--- src/rtl/hack_alu_pkg.sv ---
// Shared types and control encodings for the Hack ALU.
// Control constants follow the classic Hack zx,nx,zy,ny,f,no order.
package hack_alu_pkg;

    localparam int HACK_W = 16;

    typedef struct packed {
        logic zx;
        logic nx;
        logic zy;
        logic ny;
        logic f;
        logic no;
    } alu_ctrl_t;

    localparam alu_ctrl_t C_ZERO    = 6'b101010;
    localparam alu_ctrl_t C_ONE     = 6'b111111;
    localparam alu_ctrl_t C_MINUS1  = 6'b111010;
    localparam alu_ctrl_t C_X       = 6'b001100;
    localparam alu_ctrl_t C_Y       = 6'b110000;
    localparam alu_ctrl_t C_NOTX    = 6'b001101;
    localparam alu_ctrl_t C_NOTY    = 6'b110001;
    localparam alu_ctrl_t C_NEGX    = 6'b001111;
    localparam alu_ctrl_t C_NEGY    = 6'b110011;
    localparam alu_ctrl_t C_XPLUS1  = 6'b011111;
    localparam alu_ctrl_t C_YPLUS1  = 6'b110111;
    localparam alu_ctrl_t C_XMINUS1 = 6'b001110;
    localparam alu_ctrl_t C_YMINUS1 = 6'b110010;
    localparam alu_ctrl_t C_XPLUSY  = 6'b000010;
    localparam alu_ctrl_t C_XMINUSY = 6'b010011;
    localparam alu_ctrl_t C_YMINUSX = 6'b000111;
    localparam alu_ctrl_t C_XANDY   = 6'b000000;
    localparam alu_ctrl_t C_XORY    = 6'b010101;

endpackage

--- src/rtl/hack_alu_core.sv ---
// Combinational Hack ALU datapath: operand conditioning, add/and, negate.
// Optional signed-overflow output exists only with HACK_ALU_OVF_EN.
module hack_alu_core
    import hack_alu_pkg::*;
#(
    parameter int WIDTH = HACK_W
) (
    input  logic [WIDTH-1:0] i_x,
    input  logic [WIDTH-1:0] i_y,
    input  alu_ctrl_t        i_ctrl,
`ifdef HACK_ALU_OVF_EN
    output logic             o_ovf,
`endif
    output logic [WIDTH-1:0] o_res
);

    logic [WIDTH-1:0] w_xa;
    logic [WIDTH-1:0] w_xb;
    logic [WIDTH-1:0] w_ya;
    logic [WIDTH-1:0] w_yb;
    logic [WIDTH-1:0] w_sum;
    logic [WIDTH-1:0] w_r;

    assign w_xa  = i_ctrl.zx ? '0 : i_x;
    assign w_xb  = i_ctrl.nx ? ~w_xa : w_xa;
    assign w_ya  = i_ctrl.zy ? '0 : i_y;
    assign w_yb  = i_ctrl.ny ? ~w_ya : w_ya;
    assign w_sum = w_xb + w_yb;
    assign w_r   = i_ctrl.f ? w_sum : (w_xb & w_yb);
    assign o_res = i_ctrl.no ? ~w_r : w_r;

`ifdef HACK_ALU_OVF_EN
    // Overflow judged on the raw sum; the output negate does not affect it.
    assign o_ovf = i_ctrl.f
                 & (w_xb[WIDTH-1] == w_yb[WIDTH-1])
                 & (w_sum[WIDTH-1] != w_xb[WIDTH-1]);
`endif

endmodule

--- src/rtl/hack_alu.sv ---
// Hack ALU with registered result and NG/ZR flags, 1-cycle latency.
// Define HACK_ALU_OVF_EN to add the registered OVF output.
module hack_alu
    import hack_alu_pkg::*;
#(
    parameter int WIDTH = HACK_W
) (
    input  logic             CLK,
    input  logic             RST,
    input  logic [WIDTH-1:0] X,
    input  logic [WIDTH-1:0] Y,
    input  logic             ZX,
    input  logic             NX,
    input  logic             ZY,
    input  logic             NY,
    input  logic             F,
    input  logic             NO,
`ifdef HACK_ALU_OVF_EN
    output logic             OVF,
`endif
    output logic [WIDTH-1:0] OUT,
    output logic             NG,
    output logic             ZR
);

    alu_ctrl_t        w_ctrl;
    logic [WIDTH-1:0] w_o;
    logic [WIDTH-1:0] r_out;
    logic             r_ng;
    logic             r_zr;

    assign w_ctrl = '{zx: ZX, nx: NX, zy: ZY, ny: NY, f: F, no: NO};

`ifdef HACK_ALU_OVF_EN
    logic w_ovf;
    logic r_ovf;

    hack_alu_core #(.WIDTH(WIDTH)) u_core (
        .i_x    (X),
        .i_y    (Y),
        .i_ctrl (w_ctrl),
        .o_ovf  (w_ovf),
        .o_res  (w_o)
    );

    always_ff @(posedge CLK) begin
        if (RST) begin
            r_ovf <= 1'b0;
        end else begin
            r_ovf <= w_ovf;
        end
    end

    assign OVF = r_ovf;
`else
    hack_alu_core #(.WIDTH(WIDTH)) u_core (
        .i_x    (X),
        .i_y    (Y),
        .i_ctrl (w_ctrl),
        .o_res  (w_o)
    );
`endif

    // Flags come from the same o that is captured, so NG and ZR never collide.
    always_ff @(posedge CLK) begin
        if (RST) begin
            r_out <= '0;
            r_ng  <= 1'b0;
            r_zr  <= 1'b1;
        end else begin
            r_out <= w_o;
            r_ng  <= w_o[WIDTH-1];
            r_zr  <= (w_o == '0);
        end
    end

    assign OUT = r_out;
    assign NG  = r_ng;
    assign ZR  = r_zr;

endmodule

--- config.mk ---
export PLATFORM = ihp-sg13g2
export DESIGN_NAME = hack_alu
export DESIGN_NICKNAME = d
export VERILOG_FILES = /design/src/rtl/hack_alu_pkg.sv /design/src/rtl/hack_alu_core.sv /design/src/rtl/hack_alu.sv
export SDC_FILE = /design/constraint.sdc
export NUM_CORES = 1
export LEC_CHECK = 0
export BUFFER_PORTS_ARGS = -buffer_cell sg13g2_buf_2
export CORE_MARGIN = 20
export CORE_UTILIZATION = 45
export CTS_CLUSTER_SIZE = 8
export DETAILED_ROUTE_END_ITERATION = 8
export MAX_ROUTING_LAYER = Metal4
export PLACE_DENSITY = 0.68
export SYNTH_ARGS = -nofsm -noshare
export SYNTH_HDL_FRONTEND = slang
export SYNTH_HIERARCHICAL = 1
export SYNTH_SLANG_ARGS = --single-unit
--- constraint.sdc ---
create_clock -name CLK -period 4 [get_ports CLK]
set_clock_uncertainty 0.2 [all_clocks]
set_input_delay 0.8 -clock CLK [delete_from_list [all_inputs] [get_ports CLK]]
set_output_delay 0.8 -clock CLK [all_outputs]
set_load 0.02 [all_outputs]
==> results list, run 1 <==
- Number of register bits inferred by synthesis: 17
- Category of the critical setup timing path: in -> reg
- Pre-antenna DRT Iters: 4
* Combinational group share of total power: 46.3%
- Pwr Density: 139 mW/mm^2
- Detailed placement ended at an HPWL of 6620 um.
- Max Clk Rate: 0.307 GHz
* Share of the yosys chip area belonging to registers: 20.7%
* Arrival @ worst endpoint: 3.12 ns
* Kind of launch point of the worst setup path: input port
- Metal3 wire len: 3580 um
* Maximum Capacitance Violations: 0
- For this block, the routed nets add up to 7600 um of wire.
- Switching part of the total power: 30.5%
- Area of the placeable core: 0.00853 sq mm
- The clock network burns 12.9% of the power.
* End of the worst hold path: OUT[12]
* Leading cell type in the layout, fill and taps excluded: sg13g2_buf_2
- The largest single stage delay on the critical path is 0.22 ns.
- The global routing stage identified its most utilized layer as Metal2.
- Clk buf depth: 2
- The worst hold path belongs to the class in -> reg.
* Final Hold Vio Count: 0
* Cell leakage power: 259 nW
- Metal3 track demand over resource: 9.64%
- Entering global routing, the biggest net connects 9 pins.
* Power share of the sequential group: 40.8%
- The number of max-fanout violations in the final report came to 0.
* Count of H-tree levels built during CTS: 2
* Vias: 2126
* Final Cell Area: 0.00469 sq mm
- Post-route fraction of the period consumed by the critical path: 81.6%
- The first global-routing pass estimated 12500 um of wire.
- Die Span X: 135 um
- Routability-driven placement finished with a final weighted congestion of 0.659.
* Global-route usage over all layers: 8.24%
- Global routing used 0% of the available Metal4 tracks.
* Pin slew with the least headroom to its limit: 0.275 ns
- Buffers and inverters on the worst path: 3
* Max Transition Viols Final: 0
- Synthesized netlist cell count: 312
* Mean post-synth cell area: 12.9 sq um
- For this block, wires on Metal2 add up to 3890 um.
* Synthesized cell area: 0.00402 sq mm
- The die covers 0.0181 sq mm.
- The flow inserted 0 tap cells.
- Clock-pin slew was measured on the worst setup and hold paths at 0.04 ns.
- The signal on the critical path passes through buf_2 > buf_1 > buf_1 > xor2_1 > a22oi_1 > and2_1 > a221oi_1 > o21ai_1 > o21ai_1 > and2_1 > o21ai_1 > a221oi_1 > xnor2_1 > nor4_2 > nand4_1 > nand2b_1.
* TritonCTS clock tree: done
- The worst path needs 3.26 ns of the cycle, external delays included.
- Routed length per placed instance: 19.2 um
* Clock tree sinks: 17
* Critical Path RT: 3.86 ns
- Cell type of the slowest stage on the worst timing path: sg13g2_buf_1
- Global routing finished with a remaining overflow of 0.
- Synthesis-to-layout area growth: 16.7%
- Number of endpoints failing setup at the final stage: 0
- IO buf count: 57
- Number of routed nets with antenna violations: 0
* Largest vdd supply drop: 0.00129 V
* Source of the worst hold timing path: RST
* Io pins: 58
* Cell-internal power: 0.000455 W
* Total CTS buffers: 5
- The initial antenna violation count is 0.
* Final total negative setup slack: 0 ns
* Detailed-routed wire length on Metal4: 123 um
* Flip-flop cell with the highest count after synthesis: sg13g2_dfrbpq_1
* Crit end category: flip-flop
- The first routing iteration left 102 violations.
* Clock tree root driver cell: sg13g2_buf_4
- In this design, the largest share of critical-path delay is due to compound AO/OA/AOI/OAI gates.
- Along the worst path, the maximum fanout reaches 7.
- Hold path depth: 2
- GRT Metal2 Usage: 14.6%
* Number of gates resized after cts: 0
- The final layout contains 434 nets.
- From bottom edge to top edge, the die measures 135 um.
* Count of antenna diodes in the layout: 0
* Starting utilization of the core area: 47.1%
- The number of global-route vias before repair came to 2240.
* RSZ-0062 raised after global routing: no
* Worst slew margin relative to its limit: 89.0%
- Area after DPL: 0.00460 sq mm
- The cell that appears most often on the critical path is sg13g2_o21ai_1.
* Vias per cell: 5.38
- Of the cells placed in the final design, the portion with a size suffix greater than 1 is 17.0%.
- In the layout the commonest cells are sg13g2_buf_2, sg13g2_xnor2_1, sg13g2_nor2b_1.
- The number of setup buffers added after CTS is 0.
* Std-Cell Rows: 24
- Summed over all nets, the switching power comes to 0.000199 W.
- Outcome: complete, no violations
- For this run, design rule violations remaining after detail routing come to 0.
- Hold-fix buffer count after cts: 0
* Number of distinct library cells after synthesis: 31
- Yosys warning total: 4
[power groups by stage]
stage	combinational [W]	sequential, W	clock [W]
6_report	0.000303	0.000267	0.0000841
5_1_grt	0.000336	0.000268	0.0000935
4_1_cts	0.000305	0.000267	0.0000875
3_5_place_dp	0.000304	0.000269	0
3_3_place_gp	0.000299	0.000269	0
2_1_floorplan	0.000221	0.000284	0
[area by class of cell]
cell class	instances	area [sq um]
clock buffers	5	72.6
clock inverters	3	16.3
fillers	525	3840
inverters	13	70.8
multi-input cells	267	2940
flip-flops and latches	17	833
tie cells	17	123
repair buffers	73	633
[cell usage after synthesis, types with 3 or more instances]
| cell | instances | area [sq um] |
|---|---|---|
| sg13g2_xnor2_1 | 53 | 769 |
| sg13g2_nor2b_1 | 46 | 417 |
| sg13g2_nand2_1 | 30 | 218 |
| sg13g2_o21ai_1 | 25 | 227 |
| sg13g2_nor2_1 | 23 | 167 |
| sg13g2_dfrbpq_1 | 17 | 833 |
| sg13g2_inv_1 | 13 | 70.8 |
| sg13g2_xor2_1 | 11 | 160 |
| sg13g2_and2_1 | 9 | 81.6 |
| sg13g2_mux2_1 | 9 | 163 |
| sg13g2_a21oi_1 | 8 | 72.6 |
| sg13g2_a22oi_1 | 7 | 75.9 |
| sg13g2_buf_1 | 7 | 50.8 |
| sg13g2_nor3_1 | 7 | 63.5 |
| sg13g2_or2_1 | 6 | 54.4 |
| sg13g2_a221oi_1 | 5 | 72.6 |
| sg13g2_buf_2 | 5 | 45.4 |
| sg13g2_nand2b_1 | 5 | 45.4 |
| sg13g2_nand3_1 | 5 | 45.4 |
| sg13g2_nor4_2 | 4 | 87.1 |
| sg13g2_nand4_1 | 3 | 32.7 |
[worst max-delay path by stage]
stage | from | end | slack [ns] | cells past startpoint
floorplan | Y[0] | ZR | 1.09 | 14
global placement | ZX | ZR | 0.60 | 16
detailed placement | NX | ZR | 0.57 | 16
CTS | NX | ZR | 0.75 | 16
global route | ZX | ZR | 0.49 | 16
finish | NX | ZR | 0.74 | 16
[metrics by stage]
step / util, % / total power (W) / hold WS, ns / instances / setup WS [ns]
finish: 55.0 / 0.000654 / 0.564 / 395 / 0.738
global route: 55.0 / 0.000698 / 0.555 / 395 / 0.495
CTS: 55.0 / 0.000659 / 0.556 / 395 / 0.751
detailed placement: 54.0 / 0.000574 / 0.748 / 387 / 0.568
global placement: 54.0 / 0.000568 / 0.744 / 387 / 0.601
floorplan: - / 0.000505 / 0.753 / 328 / 1.09
[sequential cells by signal, indices dropped and copies added (netlist names)]
signal and count:
ZR 1, OUT 16
[per-layer routing]
metal / part of all wire, % / vias up
Metal4: 1.6 / 0
Metal5: 0 / -
Metal2: 51 / 921
Metal1: - / 1191
Metal3: 47 / 14
[cells by family (layout without fill, tap and decap cells)]
family	Yosys count	in the layout	synth area share (%)
other	1	17	0.181
buffers and inverters	27	94	5.87
xor gates and xnor gates	64	64	23.1
and+or+nand+nor	145	145	32.4
AOI/OAI and AO/OA	47	47	11.8
DFF	17	17	20.7
muxes	11	11	5.96
(Power assumes the default switching activity.)
==> run 2: changes to the inputs <==
- PLACE_DENSITY: 0.68 -> 0.71
- clock period: 4 -> 2.8 ns (I/O delays scaled with it)
==> results list, run 2 (same netlist as run 1, synthesis figures left out) <==
- Synthesis-to-layout area growth: 23.0%
- Max Clk Rate: 0.376 GHz
- Max FFs per register: 16 (unchanged)
- Number of endpoints failing setup at the final stage: 0 (unchanged)
* Final total negative setup slack: 0 ns (unchanged)
* Net count of the finished layout: 467 (+7.6%)
- Clock tree root driver cell: sg13g2_buf_4
* Wire length reported by the detailed router: 7850 um (+3.3%)
- The post-detailed-route count of antenna-violating nets is 0 (unchanged).
* Floorplan die area: 0.0181 sq mm (unchanged)
- Pin slew with the least headroom to its limit: 0.266 ns (-0.00947 ns)
* Cell leakage power: 243 nW (-6.2%)
* Category of the critical setup timing path: in -> reg
- Max-fanout violation count: 0 (unchanged)
- The Metal2 routed wirelength after detailed routing came to 4290 um (+10%).
- Final cell utilization of the core: 58.0% (+3.0 points)
* Count of antenna diodes in the layout: 0 (unchanged)
- The top cell types in the final layout, fill and taps aside, are sg13g2_buf_2, sg13g2_xnor2_1, sg13g2_buf_1.
- Source of the worst hold timing path: RST
- The final number of max-transition violations came to 0 (unchanged).
* Critical Path RT: 2.67 ns (-1.19 ns)
* Number of tap instances: 0 (unchanged)
- Height of the chip: 135 um (unchanged)
- The count of buffers from port buffering was 57 (unchanged).
- The hold path depth came to 2 (unchanged).
- The initial antenna violation count is 0 (unchanged).
- The path with the worst hold slack has its endpoint at OUT[13].
- The area of placed instances is 0.00483 sq mm (+5.0%).
* Outcome: complete, no violations
* Hold-fix buffer count after cts: 0 (unchanged)
- Arrival @ worst endpoint: 2.53 ns (-0.59 ns)
- Post-place setup slack: -0.0344 ns (-0.602 ns)
- The overall via count from detail_route was 2200 (+3.5%).
* Worst slew margin relative to its limit: 89.4% (+0.38 points)
- Cell type of the slowest stage on the worst timing path: sg13g2_or4_1
- STA classifies the critical path endpoint as a flip-flop.
- The iteration-0 DRC count of the detailed router was 55 (-46%).
- Worst hold-check slack: 0.296 ns (-0.268 ns)
- Io pins: 58 (unchanged)
* RSZ-0062 raised after global routing: no
* Global-route usage over all layers: 8.42% (+0.18 points)
* Post-route fraction of the period consumed by the critical path: 95.1%
* Vias per cell: 5.14 (-4.5%)
- The number of buffers inserted during clock tree synthesis is 5 (unchanged).
- Routed length per placed instance: 18.3 um (-4.6%)
- Pre-antenna DRT Iters: 4 (unchanged)
- Metal3 wire len: 3470 um (-3.0%)
* TritonCTS clock tree: done
* Final Cell Area: 0.00495 sq mm (+5.4%)
- Via count of the first global-routing pass: 2263 (+1.0%)
* Fill cell count: 522 (-0.57%)
* Slack of the critical path: 0.138 ns (-0.600 ns)
- The fraction of final layout cells sized beyond drive strength 1 is 17.1% (+0.094 points).
- The initial cell density of the core came to 47.1% (unchanged).
- Leaving out fill and tap cells, the most frequent cell in the layout is sg13g2_buf_2.
- The pin count of the biggest net entering global routing is 9 (unchanged).
- The most critical setup path has its startpoint at ZY.
- Std-Cell Rows: 24 (unchanged)
- The count of final hold-check violations was 0 (unchanged).
- STA classifies the critical path startpoint as an input port.
- The peak supply drop is 0.00195 V (+50%).
- Worst hold path type: in -> reg
- The storage element area was 833 sq um (unchanged).
* Count of H-tree levels built during CTS: 2 (unchanged)
- The delay of the slowest cell on the worst path is 0.23 ns (about the same).
* Maximum Capacitance Violations: 0 (unchanged)
- Clock tree sinks: 17 (unchanged)
* Detailed-routed wire length on Metal4: 90 um (-27%)
* Clock-pin transition on the worst setup and hold timing paths: 0.04 ns (about the same)
- Pwr Density: 196 mW/mm^2 (+40%)
* Global-route congestion overflow total: 0 (unchanged)
- Placed wire-length estimate after detailed placement: 6880 um (+3.9%)
- The maximum buffer depth of the clock tree was 2 (unchanged).
- The core box area was 0.00853 sq mm (unchanged).
* Area of the multi-input gates: 0.00295 sq mm (+0.25%)
- The count of unresolved DRC violations after routing is 0 (unchanged).
* Cell-by-cell listing of the critical path: buf_2 > buf_1 > nand2b_1 > xnor2_1 > and2_2 > or4_1 > or2_1 > o21ai_1 > o21ai_1 > a22oi_1 > nor2_2 > mux4_1 > nor2_1 > nor4_2 > nand4_1 > nand2b_1
- RD Place Congestion: 0.667 (+1.2%)
* Time the final worst path needs with I/O delays and setup: 2.66 ns
- Wire length of the first global-routing pass: 12800 um (+2.0%)
- The largest driver fanout on the critical path was 8 (+1).
- The die outline width is 135 um (unchanged).
## run 2: where the power goes
part	switching [W]	internal, W
sequential	0.00000517	0.000375
clock	0.0000579	0.0000687
combinational	0.000236	0.000224
total	0.000299	0.000668
## run 2: critical path, delay by kind of cell
| family | cells | cell delay [ns] |
|---|---|---|
| AO/OA/AOI/OAI | 3 | 0.41 |
| buffers and inverters | 2 | 0.19 |
| AND/OR/NAND/NOR | 9 | 1.02 |
| multiplexers | 1 | 0.21 |
| XOR/XNOR | 1 | 0.13 |
## run 2: layer usage
layer	vias to the layer above	global-route usage, %	share of wire (%)
Metal1	1262	-	-
Metal2	917	15.3	55
Metal3	21	9.44	44
Metal4	0	0.159	1.1
Metal5	-	-	0
## run 2: what timing repair did
item                                    in CTS  in global routing
setup buffers                                0                  2
resized for setup                            0                  4
endpoints found under the setup margin       0                  2
endpoints found under the hold margin        0                  0
## run 2: worst max-delay path by stage
stage / cells past startpoint / to / slack (ns)
finish: 16 / ZR / 0.14
detailed placement: 16 / ZR / -0.03
CTS: 16 / ZR / 0.16
global placement: 16 / ZR / -0.01
floorplan: 14 / ZR / 0.13
global route: 15 / ZR / 0.0004
## run 2: final cells by class
type,count,share of cell area (%)
inverter,13,1.43
sequential,17,16.8
tie,17,2.49
clock buffer,5,1.47
timing repair buffer,106,17.8
multi-input combinational,267,59.7
clock inverter,3,0.330
## run 2: metrics by stage
step,cells,power (W)
4_1_cts,426,0.000971
5_1_grt,428,0.00103
2_1_floorplan,328,0.000722
3_5_place_dp,418,0.000842
3_3_place_gp,418,0.000832
6_report,428,0.000967
==> run 3: changes to the inputs <==
- PLACE_DENSITY: 0.71 -> 0.68
- clock period: 2.8 -> 3.15 ns (I/O delays scaled with it)
==> results list, run 3 (same netlist as run 1, synthesis figures left out) <==
- The hold path depth is 2 (unchanged).
* Global-route usage over all layers: 8.06% (-0.36 points)
- The number of max-fanout violations in the final report came to 0 (unchanged).
- The worst max-slew margin expressed relative to the limit is 87.6% (-1.9 points).
- Pin count of the biggest net entering global routing: 9 (unchanged)
- Metal3 track demand over resource: 9.60% (+0.16 points)
- The worst path needs 2.83 ns of the cycle, external delays included.
- The number of buffers inserted during clock tree synthesis came to 5 (unchanged).
* Metal4 track demand over resource: 0% (-0.16 points)
- The final setup violation count came to 0 (unchanged).
- The clock edge transition at the registers on the reported setup and hold paths came to 0.04 ns (about the same).
- Count of antenna diodes in the layout: 0 (unchanged)
- The number of standard-cell rows in the floorplan was 24 (unchanged).
* Floorplan die area: 0.0181 sq mm (unchanged)
- The data required time at the worst endpoint came to 3.02 ns (+0.35 ns).
- Arrival @ worst endpoint: 2.70 ns (+0.17 ns)
* Synthesis-to-layout area growth: 18.3%
- The total power divided by cell area came to 177 mW/mm^2 (-9.7%).
* Largest fanout on the critical path: 8 (unchanged)
* Clk buf depth: 2 (unchanged)
- The number of global-route vias before repair was 2208 (-2.4%).
* Final total negative setup slack: 0 ns (unchanged)
* Category of the critical setup timing path: in -> reg
- Post-route fraction of the period consumed by the critical path: 89.7%
- Vias: 2084 (-5.3%)
* Height of the chip: 135 um (unchanged)
- Pin slew with the least headroom to its limit: 0.312 ns (+0.0464 ns)
- Max Clk Rate: 0.354 GHz
- Number of tap instances: 0 (unchanged)
- The first-pass GRT wire length is 12200 um (-4.6%).
- The peak supply drop was 0.00139 V (-28%).
* Kind of launch point of the worst setup path: input port
- Fraction of layout instances using a drive strength above 1: 17.1% (+0.066 points)
* TritonCTS clock tree: done
* Clock tree root driver cell: sg13g2_buf_4
- The number of H-tree branching levels was 2 (unchanged).
- Cell leakage power: 261 nW (+7.4%)
* Source of the worst hold timing path: RST
- The number of sinks on the clock net came to 17 (unchanged).
* Io pins: 58 (unchanged)
* Leading cell type in the layout, fill and taps excluded: sg13g2_buf_2
- The routed via count divided by cell count came to 5.17 (+0.60%).
- Busiest grt layer: Metal2
* RD Place Congestion: 0.678 (+1.6%)
- Max FFs per register: 16 (unchanged)
- Max Transition Viols Final: 0 (unchanged)
* Number of gates resized after cts: 0 (unchanged)
- Slack of the critical path: 0.325 ns (+0.187 ns)
* Top library cells by usage in the layout, fill and taps aside: sg13g2_buf_2, sg13g2_xnor2_1, sg13g2_nor2b_1
- The iteration-0 DRC count of the detailed router was 59 (+7.3%).
- Routed length per placed instance: 18.9 um (+2.9%)
* Maximum Capacitance Violations: 0 (unchanged)
- The post-detailed-route count of antenna-violating nets was 0 (unchanged).
* Post-place setup slack: 0.127 ns (+0.162 ns)
- GRT Metal2 Usage: 14.1% (-1.3 points)
* Placed wire-length estimate after detailed placement: 6610 um (-3.8%)
- Net count of the finished layout: 442 (-5.4%)
- Antenna violations before repair: 0 (unchanged)
- Outcome: complete, no violations
- Crit end category: flip-flop
* Pre-antenna DRT Iters: 4 (unchanged)
- Post-CTS setup buffer count: 0 (unchanged)
- Setup repair after global routing left no endpoint under its margin.
* Wire length reported by the detailed router: 7610 um (-3.1%)
- The count of unresolved DRC violations after routing was 0 (unchanged).
* Die Span X: 135 um (unchanged)
- End of the worst hold path: OUT[12]
- Hold-fix buffer count after cts: 0 (unchanged)
- Worst hold path type: in -> reg
- Global-route congestion overflow total: 0 (unchanged)
* Final Hold Vio Count: 0 (unchanged)
- The initial cell density of the core is 47.1% (unchanged).
- IO buf count: 57 (unchanged)
- Area of the placeable core: 0.00853 sq mm (unchanged)
-- run 3: cell types whose count changed in the layout (fill, tap and decap cells not counted), sizes merged --
cell and delta:
buf -25
-- run 3: power breakdown --
group / total, W / internal (W) / switching [W]
Combinational: 0.000389 / 0.000186 / 0.000203
Clock: 0.000112 / 0.0000611 / 0.0000506
Sequential: 0.000338 / 0.000334 / 0.00000465
-- run 3: worst max-delay path by stage --
| stage | end | start | slack, ns |
|---|---|---|---|
| finish | ZR | ZY | 0.32 |
| floorplan | ZR | Y[0] | 0.41 |
| global placement | ZR | ZY | 0.16 |
| detailed placement | ZR | ZY | 0.13 |
| CTS | ZR | ZY | 0.33 |
| global route | ZR | ZY | 0.08 |
-- run 3: cell type report --
class	count	area, sq um
Timing Repair Buffer	81	695
Multi-Input combinational cell	267	2940
Clock buffer	5	72.6
Inverter	13	70.8
Tie cell	17	123
Fill cell	500	3780
Clock inverter	3	16.3
Sequential cell	17	833
-- run 3: stage by stage --
step                hold slack (ns)  power (W)  cells  instance area [sq um]  utilization [%]
floorplan                     0.583   0.000642    328                   4140                -
global placement              0.581   0.000726    395                   4670             54.7
detailed placement            0.590   0.000733    395                   4670             54.7
CTS                           0.394   0.000847    403                   4760             55.7
global route                  0.395   0.000896    403                   4760             55.7
finish                        0.396   0.000840    403                   4760             55.7
-- run 3: metal layers --
metal   up-vias  part of all wire, %  routed length, um
Metal5        -                    0                  0
Metal4        0                 0.43                 33
Metal3       13                   47               3560
Metal2      865                   53               4010
Metal1     1206                    -                  -
-- run 3: worst max-delay path, stage by stage --
cell	delay, ns
sg13g2_buf_2	0.09
sg13g2_buf_1	0.13
sg13g2_nor2b_1	0.13
sg13g2_xor2_1	0.17
sg13g2_a22oi_1	0.14
sg13g2_a22oi_1	0.11
sg13g2_o21ai_1	0.18
sg13g2_o21ai_1	0.08
sg13g2_nand4_1	0.21
sg13g2_a21o_1	0.17
sg13g2_o21ai_1	0.09
sg13g2_mux2_1	0.21
sg13g2_a221oi_1	0.20
sg13g2_nor4_2	0.07
sg13g2_nand4_1	0.05
sg13g2_nand2b_1	0.05
